### src/rtl/pc_fetch_unit.sv
// Program counter and fetch sequencer: FETCH -> WAIT_MEM -> EXEC, minimum 3 cycles per instruction.
// Memory backpressure via imem_req/imem_ack (request held until ack); execute completion via exec_done pulse.
module pc_fetch_unit #(
  parameter logic [31:0] RESET_PC = 32'd0,
  parameter logic [4:0]  LINK_REG = 5'd31
) (
  input  logic        clk,
  input  logic        rst_n,
  output logic        imem_req,
  output logic [31:0] imem_addr,
  input  logic        imem_ack,
  input  logic [31:0] imem_rdata,
  output logic [31:0] ir,
  output logic        ir_valid,
  input  logic [31:0] instr_ID,
  input  logic [31:0] br_out,
  input  logic        exec_done,
  input  logic        halt,
  output logic [31:0] pc,
  output logic        link_we,
  output logic [4:0]  link_addr,
  output logic [31:0] link_data,
  output logic        halted
);

  typedef enum logic [1:0] {FETCH, WAIT_MEM, EXEC, HALTED} state_t;

  state_t      state;
  logic [31:0] pc_inc;
  logic [31:0] next_pc;
  logic        is_rel_br;
  logic        is_abs_jmp;
  logic        is_jal;

  // IDs 15-20 are pc-relative (br_out = 0 means not taken), 21-23 absolute.
  always_comb begin
    pc_inc     = pc + 32'd1;
    is_rel_br  = (instr_ID >= 32'd15) && (instr_ID <= 32'd20);
    is_abs_jmp = (instr_ID >= 32'd21) && (instr_ID <= 32'd23);
    is_jal     = (instr_ID == 32'd23);
    next_pc    = pc_inc;
    if (is_rel_br) begin
      next_pc = pc_inc + br_out;
    end else if (is_abs_jmp) begin
      next_pc = br_out;
    end
  end

  assign imem_addr = pc;
  assign link_addr = LINK_REG;

  always_ff @(posedge clk) begin
    if (!rst_n) begin
      state     <= FETCH;
      pc        <= RESET_PC;
      ir        <= 32'd0;
      ir_valid  <= 1'b0;
      imem_req  <= 1'b0;
      link_we   <= 1'b0;
      link_data <= 32'd0;
      halted    <= 1'b0;
    end else begin
      link_we <= 1'b0;
      case (state)
        FETCH: begin
          if (halt) begin
            state    <= HALTED;
            halted   <= 1'b1;
            imem_req <= 1'b0;
          end else begin
            state    <= WAIT_MEM;
            imem_req <= 1'b1;
          end
        end
        WAIT_MEM: begin
          if (imem_ack) begin
            ir       <= imem_rdata;
            ir_valid <= 1'b1;
            imem_req <= 1'b0;
            state    <= EXEC;
          end
        end
        EXEC: begin
          if (exec_done) begin
            pc       <= next_pc;
            ir_valid <= 1'b0;
            if (is_jal) begin
              link_we   <= 1'b1;
              link_data <= pc_inc;
            end
            if (halt) begin
              state  <= HALTED;
              halted <= 1'b1;
            end else begin
              state <= FETCH;
            end
          end
        end
        HALTED: begin
          imem_req <= 1'b0;
          halted   <= 1'b1;
        end
        default: state <= FETCH;
      endcase
    end
  end

endmodule

### config.mk
export PLATFORM = ihp-sg13g2
export DESIGN_NAME = pc_fetch_unit
export DESIGN_NICKNAME = d
export VERILOG_FILES = /design/src/rtl/pc_fetch_unit.sv
export SDC_FILE = /design/constraint.sdc
export NUM_CORES = 1
export LEC_CHECK = 0
export ABC_CLOCK_PERIOD_IN_PS = 3730
export BUFFER_PORTS_ARGS = -buffer_cell sg13g2_buf_4
export CAP_MARGIN = 20
export CORE_UTILIZATION = 45
export CTS_CLUSTER_SIZE = 7
export DETAILED_ROUTE_END_ITERATION = 12
export PLACE_DENSITY_LB_ADDON = 0.1
export SETUP_SLACK_MARGIN = 0.1
export SLEW_MARGIN = 0
export SYNTH_ARGS = -nofsm -noshare
export SYNTH_HDL_FRONTEND = slang
export SYNTH_SLANG_ARGS = --single-unit
### constraint.sdc
create_clock -name clk -period 3.73 [get_ports clk]
set_clock_uncertainty 0.2 [all_clocks]
set_input_delay 0.746 -clock clk [delete_from_list [all_inputs] [get_ports clk]]
set_output_delay 0.746 -clock clk [all_outputs]
set_load 0.005 [all_outputs]
==> metrics.md, run 1 <==
| Metric | Value |
|---|---|
| Max Root-Sink Buffers | 2 |
| Worst Hold Class | reg2reg |
| Post-Syn Area | 0.0137 mm² |
| Commonest cells after routing, fill and taps aside | buf_4 (235), buf_1 (120), nand2_1 (114) |
| Wirelength per Cell | 26.0 µm |
| Final instance area | 0.0185 mm² |
| Std cell rows | 45 |
| Status | finished with violations |
| Initial antenna violation count | 0 |
| Largest net degree at the start of global routing | 17 |
| Final setup vio count | 0 |
| Initial core utilization | 46.2% |
| Vias in the first global route | 7871 |
| Period utilization | 94.1% |
| Total leakage power | around 800 nW |
| Worst-Margin Slew | 0.426 ns |
| Tap cells | 0 |
| Root buffer cell | buf_8 |
| Metal2 Wirelength | around 18000 µm |
| Commonest non-fill, non-tap cell in the layout | buf_4 |
| Peak VDD IR | 0.00583 V |
| Detailed Route WL | 35700 µm |
| Clock transition at the registers of the reported paths | 0.03 ns |
| Final hold slack | 0.100 ns |
| Placement Cell Area | ~0.018 mm² |
| ANT nets after route | 0 |
| IO Count | about 240 |
| Mapped Avg Cell Area | around 14 µm² |
| Final min period | 3.51 ns |
| Nets | between 1000 and 1500 |
| Port-buffer cells | 232 |
| Die area | 0.0438 mm² |
| DP Wirelength | slightly below 30000 µm |
| Violated checks | fanout limit |
| Metal3 wire len | 17300 µm |
| Fin. Hold Viols | 0 |
| Critical Path Sink | imem_addr[31] |
| Critical Path RT | 3.71 ns |
| Tot GR Track Use | 10.7% |
| Post-CTS Hold Fix Bufs | 0 |
| Worst reg2reg endpoint | imem_addr[31] |
| CP startpoint kind | primary input |
| Initial drt markers | 340 |
| Critical path capture point type | register |
| Remaining global-route overflow | 0 |
| Synthesis Warnings | 1 |
| WL Metal4 | 873 µm |
| Total core area | roughly 0.030 mm² |
| H-tree depth reported by CTS | 4 |
| Critical path class | in2reg |
| Max-slew violation count | 0 |
| FF-to-FF Start | imem_addr[2] |
| # DRC | 0 |
| Clock tree sinks | 102 |
| Area delta synth->final | 35.7% |
| Vias per cell | 5.67 |
| Distinct cells, synth | 35 |
| Pwr Density | 159 mW/mm² |
| Max Fclk | 0.285 GHz |
| Worst Path Max Fanout | 5 |
| Die width | 209 µm |
| RSZ-0062 raised after global routing | no |
| Mapped Cells | 1008 |
| Worst Reg2Reg Path Length in Cells | 21 |
| WP data arrival | 3.49 ns |
| Seq/Total Area, Yosys | 36.6% |
| Number of buffers created by CTS | 17 |
| Later-pin clock latency in the skew report | 0.30 ns |
| ANT cells | 0 |
| Gp weighted congestion | 0.636 |
| Die Ht | ~210 µm |
| Register bit total from synthesis | 102 |
| Maxcap violations | 0 |
| Crit path from | br_out[0] |
| Share of cells above drive strength 1 | between 20% and 30% |
| Worst R2R Setup Slack | 0.24 ns |
| DR pass1 iterations | 4 |
| TritonCTS clock tree | built |
| First-pass GRT wire length | 54500 µm |
| Slew headroom | 83.0% |
| Vias | a little under 8000 |
| Max-fanout violation count | 1 |
area by class of cell:
class | instances | area [µm²]
Timing Repair Buffer | 362 | 4350
Multi-Input combinational cell | 745 | 7440
Sequential cell | 102 | 5000
Clock inverter | 10 | 54.4
Tie cell | 107 | 777
Inverter | 30 | 163
Clock buffer | 17 | 749
Fill cell | 1633 | 11000
layer usage:
| layer | track usage [%] | up-vias | part of all wire (%) |
|---|---|---|---|
| Metal5 | 0 | - | 0 |
| Metal2 | 25.0 | 3505 | 49 |
| Metal3 | 18.5 | 156 | 48 |
| Metal4 | 0.0401 | 0 | 2.4 |
| Metal1 | - | 4129 | - |
critical path, cell delays in order:
cell      delay [ns]
buf_4           0.08
o21ai_1         0.06
a221oi_1        0.20
o21ai_1         0.09
a221oi_1        0.25
o21ai_1         0.15
a221oi_1        0.29
a221oi_1        0.18
nor3_2          0.16
o21ai_1         0.09
buf_2           0.10
a21o_1          0.13
nand3_1         0.04
and4_1          0.17
a221oi_1        0.12
buf_1           0.10
a221oi_1        0.18
buf_1           0.13
o21ai_1         0.06
a21oi_1         0.09
o21ai_1         0.07
report_power, final:
| part | switching, W | total (W) | internal (W) |
|---|---|---|---|
| clock | 0.000343 | 0.000994 | 0.000650 |
| combinational | 0.000200 | 0.000401 | 0.000201 |
| sequential | 0.0000286 | 0.00156 | 0.00153 |
| total | 0.000572 | 0.00295 | 0.00238 |
worst min-delay path by stage:
stage | start | to | slack (ns) | cells after the start
after floorplan | ir[0] | ir[0] | 0.09 | 2
after global placement | ir[9] | ir[9] | 0.09 | 2
after detailed placement | ir[16] | ir[16] | 0.09 | 2
after CTS | ir[16] | ir[16] | 0.10 | 2
after global routing | ir[26] | ir[26] | 0.12 | 2
final | ir[16] | ir[16] | 0.10 | 2
cell families (layout without fill, tap and decap cells):
| group | count (synthesis) | after routing | synth area share, % |
|---|---|---|---|
| compound gates | 263 | 263 | 19.6 |
| xor+xnor | 86 | 86 | 9.14 |
| buf+inv | 160 | 419 | 9.26 |
| flops | 102 | 102 | 36.6 |
| mux | 2 | 2 | 0.266 |
| other cells | 1 | 107 | 0.0532 |
| simple gates | 394 | 394 | 25.1 |
metrics by stage:
stage | setup slack, ns | TNS (ns) | power (W) | instances | util (%)
after global placement | 0.0165 | 0 | 0.00196 | 1328 | 59.2
after CTS | 0.191 | 0 | 0.00297 | 1355 | 62.0
final | 0.221 | 0 | 0.00295 | 1373 | 62.7
after global routing | 0.0452 | 0 | 0.00306 | 1373 | 62.7
after detailed placement | -0.0257 | -0.0688 | 0.00196 | 1328 | 59.2
after floorplan | 0.233 | 0 | 0.00179 | 1114 | -
flip-flops by register name, indices dropped and copies added (netlist names):
| register | count |
|---|---|
| halted | 1 |
| imem_addr | 32 |
| imem_req | 1 |
| ir | 32 |
| ir_valid | 1 |
| link_data | 32 |
| link_we | 1 |
| state | 2 |
cell usage after synthesis:
cell type | n | area, µm²
or2_1 | 14 | 127
nand4_1 | 10 | 109
nand3b_1 | 1 | 12.7
buf_2 | 4 | 36.3
buf_4 | 5 | 72.6
a21o_1 | 11 | 140
xor2_1 | 26 | 377
buf_8 | 7 | 165
or3_1 | 4 | 50.8
and3_1 | 6 | 76.2
nand3_1 | 53 | 481
nor2_1 | 78 | 566
nand2_2 | 1 | 10.9
a21oi_2 | 2 | 29.0
inv_1 | 30 | 163
a22oi_1 | 9 | 97.6
nor2_2 | 1 | 10.9
dfrbpq_1 | 102 | 5000
nor4_1 | 14 | 152
nor4_2 | 4 | 87.1
a221oi_1 | 41 | 595
or4_1 | 2 | 29.0
and2_1 | 22 | 200
nor3_1 | 24 | 218
xnor2_1 | 60 | 871
mux2_1 | 2 | 36.3
a21oi_1 | 102 | 925
nor2b_1 | 19 | 172
nor3_2 | 3 | 49.0
and4_1 | 5 | 72.6
tiehi | 1 | 7.26
o21ai_1 | 98 | 889
nand2_1 | 114 | 827
buf_1 | 114 | 827
nand2b_1 | 19 | 172
timing repair:
item                                   in CTS  in global routing
gates resized for setup                     0                 10
endpoints found under the hold margin       0                  0
setup buffers                               0                 18
setup endpoints to repair                   0                  5
(Power assumes the default switching activity.)
==> inputs of run 2 (changes only) <==
Settings changed: ABC_AREA from default to 1, CORE_ASPECT_RATIO from default to 0.5, CORE_UTILIZATION 45 to 53.
==> run 2 against run 1 <==
Effect of this change:
- the flow finishes with violations (fanout limit, setup timing)
- flip-flop and latch count unchanged
- power grew 2.5%
- first-iteration DRC count increased by 100%
- clock power fell by 0.4%
- via count down 3.3%
- routed wire length down 9.7%
- cell count down 0.36%
- maximum frequency decreased by 10%
- largest cell class unchanged
- largest power group unchanged
==> metrics.md, run 2 <==
| Metric | Value |
|---|---|
| Crit path max-delay family | buffers and inverters |
| Commonest cells after routing, fill and taps aside | buf_4 (233), buf_1 (184), inv_1 (127) |
| TritonCTS clock tree | built |
| ANT nets after route | 0 |
| Clock tree sinks | 102 |
| Vias | 7534 |
| Top cells by count, synth | inv_1 (125), a21oi_1 (104), dfrbpq_1 (102), buf_1 (77), o21ai_1 (73) |
| Max-fanout violation count | 1 |
| DR pass1 iterations | 5 |
| Worst Hold Class | reg2reg |
| Biggest area consumer among synthesized cells | dfrbpq_1 |
| Die width | 247 µm |
| Slowest stage delay, CP | ~0.18 ns |
| Violated checks | fanout limit, setup timing |
| Worst-Margin Slew | 0.414 ns |
| Nets | 1461 |
| Worst Setup Slack, final | -0.185 ns |
| Register bit total from synthesis | between 100 and 150 |
| DP Cell Count | 1250 |
| ANT cells | 0 |
| Total core area | 0.0216 mm² |
| Root buffer cell | buf_8 |
| Port-buffer cells | around 230 |
| Max-slew violation count | 0 |
| First-pass GRT wire length | 48800 µm |
| Commonest non-fill, non-tap cell in the layout | buf_4 |
| Peak VDD IR | between 0.003 and 0.004 V |
| Mapped Avg Cell Area | approximately 14 µm² |
| Share of cells above drive strength 1 | between 20% and 30% |
| Post-synth top area share | 41.9% |
| Worst reg2reg endpoint | link_data[22] |
| Max Root-Sink Buffers | 2 |
| Initial drt markers | 683 |
| H-tree depth reported by CTS | 4 |
| Final instance area | 0.0179 mm² |
| Maxcap violations | 0 |
| Hold Path End | halted |
| Initial core utilization | 55.2% |
| Max Fclk | 0.255 GHz |
| Gp weighted congestion | between 0.5 and 0.6 |
| WHS Path Cells | 2 |
| Tot GR Track Use | 11.8% |
| CP max stage cell | dfrbpq_2 |
| Detailed Route WL | 32300 µm |
| IO Count | between 200 and 250 |
| Seq/Total Area, Yosys | 41.9% |
| Std cell rows | 27 |
| RSZ-0062 raised after global routing | yes |
| Fin. Hold Viols | 0 |
| Final min period | about 3.9 ns |
| Worst path most repeated cell | buf_1 |
| Placement Cell Area | 0.0163 mm² |
| Crit path buf inv count | 29 |
| DP Wirelength | 24500 µm |
| Initial antenna violation count | 0 |
| Most used DFF post-synth | dfrbpq_1 |
| Area delta synth->final | 50.2% |
| Finished Layout Cells | 1368 |
| Critical Path RT | approximately 3.7 ns |
| Critical path capture point type | register |
| Vias in the first global route | 7430 |
| Wirelength per Cell | 23.6 µm |
| Worst Reg2Reg Path Length in Cells | 48 |
| Top cells by area, synth | dfrbpq_1 (42%), a21oi_1 (7.9%), a221oi_1 (6.9%), inv_1 (5.7%), o21ai_1 (5.6%) |
| Die area | about 0.035 mm² |
| Remaining global-route overflow | 0 |
| Status | finished with violations |
| Largest net degree at the start of global routing | 17 |
| Distinct cells, synth | 31 |
| WP data arrival | approximately 3.9 ns |
| Later-pin clock latency in the skew report | 0.30 ns |
| Clock transition at the registers of the reported paths | 0.03 ns |
| FF-to-FF Start | imem_addr[0] |
| Critical path class | reg2reg |
| CP startpoint kind | register |
| Final setup vio count | 10 |
| Number of buffers created by CTS | 17 |
| Worst Path Max Fanout | 3 |
| Worst R2R Setup Slack | -0.18 ns |
| Die Ht | 141 µm |
| Tap cells | 0 |
| Period utilization | 105% |
| Count leader, synth | inv_1 |
| Slew headroom | 83.5% |
| Vias per cell | 5.51 |
| Total leakage power | 386 nW |
| Synthesis Warnings | 1 |
| Mapped Cells | a little under 900 |
| # DRC | 0 |
| Hold_sp | halted |
| Pwr Density | about 170 mW/mm² |
| Post-Syn Area | 0.0119 mm² |
run 2: metrics by stage:
step | total power (W) | setup slack, ns | util, % | TNS, ns | hold slack [ns]
global route | 0.00313 | -0.489 | 82.9 | -4.49 | 0.136
finish | 0.00303 | -0.185 | 82.9 | -0.888 | 0.109
detailed placement | 0.00200 | -0.131 | 75.2 | -0.451 | 0.101
floorplan | 0.00180 | 0.0636 | - | 0 | 0.0822
global placement | 0.00199 | 0.0281 | 75.2 | 0 | 0.0911
CTS | 0.00301 | 0.0506 | 81.4 | 0 | 0.110
run 2: report_power, final:
part	total [W]	internal (W)	switching, W
combinational	0.000457	0.000234	0.000223
clock	0.000990	0.000650	0.000339
sequential	0.00158	0.00155	0.0000289
run 2: worst max path at each step:
stage / start / end / cells after the start
CTS: imem_addr[0] / imem_addr[31] / 46
floorplan: imem_addr[0] / imem_addr[31] / 47
detailed placement: br_out[0] / imem_addr[31] / 36
global placement: br_out[0] / imem_addr[30] / 37
finish: imem_addr[0] / link_data[22] / 48
global route: imem_addr[0] / imem_addr[31] / 46
run 2: what timing repair did:
item                       4_1_cts  5_1_grt
setup buffers                   66       25
hold buffers                     0        0
resized for setup               15       42
pin swaps                        8       23
setup endpoints to repair        5       16
gates cloned                     0        0
run 2: routing by layer:
layer	routed length, µm	share of wire (%)	global-route usage, %	vias to the layer above
Metal1	-	-	-	3850
Metal2	18100	56	32.0	3366
Metal3	12100	37	16.6	313
Metal4	1980	6.1	0.697	5
Metal5	82	0.25	0	-
run 2: worst register-to-register path: cells and delay by family, from the launching register on:
kind,cells,stage delay (ns)
flip-flops,1,0.18
AO/OA/AOI/OAI,1,0.06
XOR/XNOR,1,0.14
buffers and inverters,29,1.73
AND/OR/NAND/NOR,17,1.46
run 2: cell families after synthesis:
group                     Yosys count  synth area share [%]
AOI/OAI and AO/OA                 237                  20.7
xor gates and xnor gates           31                  3.78
buffers and inverters             222                  12.0
DFF                               102                  41.9
other                               1                0.0609
and+or+nand+nor                   286                  21.5
run 2: area by class of cell:
class / count / area (µm²)
flip-flops and latches: 102 / 5000
fillers: 840 / 3710
repair buffers: 435 / 4880
clock inverters: 10 / 54.4
tie cells: 107 / 777
multi-input cells: 554 / 5610
inverters: 143 / 826
clock buffers: 17 / 749
==> inputs of run 3 (changes only) <==
Settings changed: REMOVE_ABC_BUFFERS from default to 1.
==> run 3 against run 2 <==
Effect of this change:
- the run still ends with fanout limit, setup timing unresolved
- register-to-register slack worse by 0.12 ns
- flip-flop and latch count unchanged
- first-iteration DRC count up 2.5%
- core utilization up 0.14 points
- global-route usage up 0.15 points
- sequential share of layout area about the same
- critical path depth down 2
- routed wire length up 5.1%
- largest power group unchanged
- highest routed layer unchanged
==> metrics.md, run 3 (same netlist as run 2, synthesis figures left out) <==
| Metric | Value |
|---|---|
| Slew headroom | 84.1% |
| Nets | 1462 |
| Fin. Hold Viols | 0 |
| Commonest cells after routing, fill and taps aside | buf_4 (232), buf_1 (187), inv_1 (126) |
| Critical Path RT | 3.70 ns |
| Gp weighted congestion | 0.608 |
| CP max stage cell | dfrbpq_1 |
| Area delta synth->final | 50.5% |
| Initial drt markers | 700 |
| Share of cells above drive strength 1 | roughly 28% |
| Max-fanout violation count | 1 |
| Number of buffers created by CTS | 17 |
| Later-pin clock latency in the skew report | 0.30 ns |
| Critical path capture point type | register |
| Tap cells | 0 |
| WP data arrival | around 4 ns |
| First-pass GRT wire length | roughly 49000 µm |
| Initial antenna violation count | 0 |
| Worst-Margin Slew | roughly 0.40 ns |
| TritonCTS clock tree | built |
| # DRC | 0 |
| Final setup vio count | 9 |
| Die width | roughly 250 µm |
| Largest net degree at the start of global routing | 17 |
| Worst Setup Slack, final | -0.304 ns |
| Remaining global-route overflow | 0 |
| Metal2 Wirelength | 17500 µm |
| Die Ht | 141 µm |
| Peak VDD IR | 0.00530 V |
| Vias per cell | 5.65 |
| Vias in the first global route | 7278 |
| Max Fclk | 0.248 GHz |
| Commonest non-fill, non-tap cell in the layout | buf_4 |
| Period utilization | 108% |
| Vias | ~7700 |
| Total leakage power | just under 400 nW |
| Violated checks | fanout limit, setup timing |
| Total core area | 0.0216 mm² |
| Worst Path Max Fanout | 3 |
| Total chip power | 0.00305 W |
| Std cell rows | 27 |
| Metal3 wire len | 13900 µm |
| Port-buffer cells | 232 |
| RSZ-0062 raised after global routing | yes |
| WL Metal4 | 2470 µm |
| CP startpoint kind | register |
| ANT cells | 0 |
| Detailed Route WL | between 30000 and 40000 µm |
| Slowest stage delay, CP | 0.19 ns |
| Clock transition at the registers of the reported paths | 0.03 ns |
| IO Count | 238 |
| Status | finished with violations |
| DP Wirelength | 24600 µm |
| Clock tree sinks | 102 |
| Maxcap violations | 0 |
| Post-CTS Hold Fix Bufs | 0 |
| Die area | 0.0348 mm² |
| Max-slew violation count | 0 |
| Final hold slack | about 0.11 ns |
| Final min period | 4.03 ns |
| Worst Hold Class | reg2reg |
| Root buffer cell | buf_8 |
| Wirelength per Cell | 24.8 µm |
| Critical path class | reg2reg |
| Pwr Density | 170 mW/mm² |
| H-tree depth reported by CTS | 4 |
| ANT nets after route | 0 |
| Max Root-Sink Buffers | 2 |
| Initial core utilization | 55.2% |
| Tot GR Track Use | 12.0% |
| DR pass1 iterations | 5 |
[run 3: cell count changes in the layout (fill, tap and decap cells not counted)]
| cell | change |
|---|---|
| a21oi_1 | +1 |
| a21oi_2 | -1 |
| nor2_2 | -1 |
| nor2b_2 | +7 |
| inv_1 | -1 |
| buf_1 | +3 |
| buf_4 | -1 |
| nor2_1 | +1 |
| buf_2 | -1 |
| inv_2 | +1 |
| nor2b_1 | -7 |
| nand2_1 | -4 |
| nand2_2 | +4 |
[run 3: where the power goes]
part           internal [W]  switching [W]
clock              0.000650       0.000352
combinational      0.000236       0.000229
sequential          0.00155      0.0000295
total               0.00244       0.000610
[run 3: final timing paths]
path	depth (start not counted)	slack, ns	end	startpoint
hold / removal	2	0.11	halted	halted
hold reg to reg	2	0.11	halted	halted
setup reg to reg	46	-0.30	imem_addr[31]	imem_addr[1]
setup / recovery	46	-0.30	imem_addr[31]	imem_addr[1]
[run 3: repair_timing]
item,4_1_cts,5_1_grt
endpoints found under the setup margin,5,13
setup buffers,71,41
resized for setup,5,62
pin swaps,21,33
[run 3: layout make-up]
type | instances | area (µm²)
Inverter | 143 | 827
Clock inverter | 10 | 54.4
Fill cell | 854 | 3670
Clock buffer | 17 | 749
Tie cell | 107 | 777
Timing Repair Buffer | 436 | 4880
Multi-Input combinational cell | 554 | 5640
Sequential cell | 102 | 5000
[run 3: layer usage]
metal   track usage (%)  vias to the layer above  part of all wire [%]
Metal1                -                     3856                     -
Metal2             31.5                     3472                    52
Metal3             17.8                      398                    41
Metal4            0.297                        5                   7.3
Metal5                0                        -                 0.083
[run 3: stage by stage]
stage	utilization, %	area [µm²]	setup WS [ns]	cells	TNS [ns]
after floorplan	-	12100	-0.794	906	-26.08
after detailed placement	74.6	16100	-0.123	1230	-0.286
after global routing	83.0	17900	-0.604	1369	-4.53
after CTS	80.7	17400	0.0435	1328	0
after global placement	74.6	16100	0.0192	1230	0
final	83.0	17900	-0.304	1369	-1.89
[run 3: critical path: cells and delay by family, from the launching register on]
kind,cells,cell delay [ns]
compound gates,1,0.07
buf+inv,12,0.65
flops,1,0.19
xor+xnor,1,0.16
simple gates,32,2.66
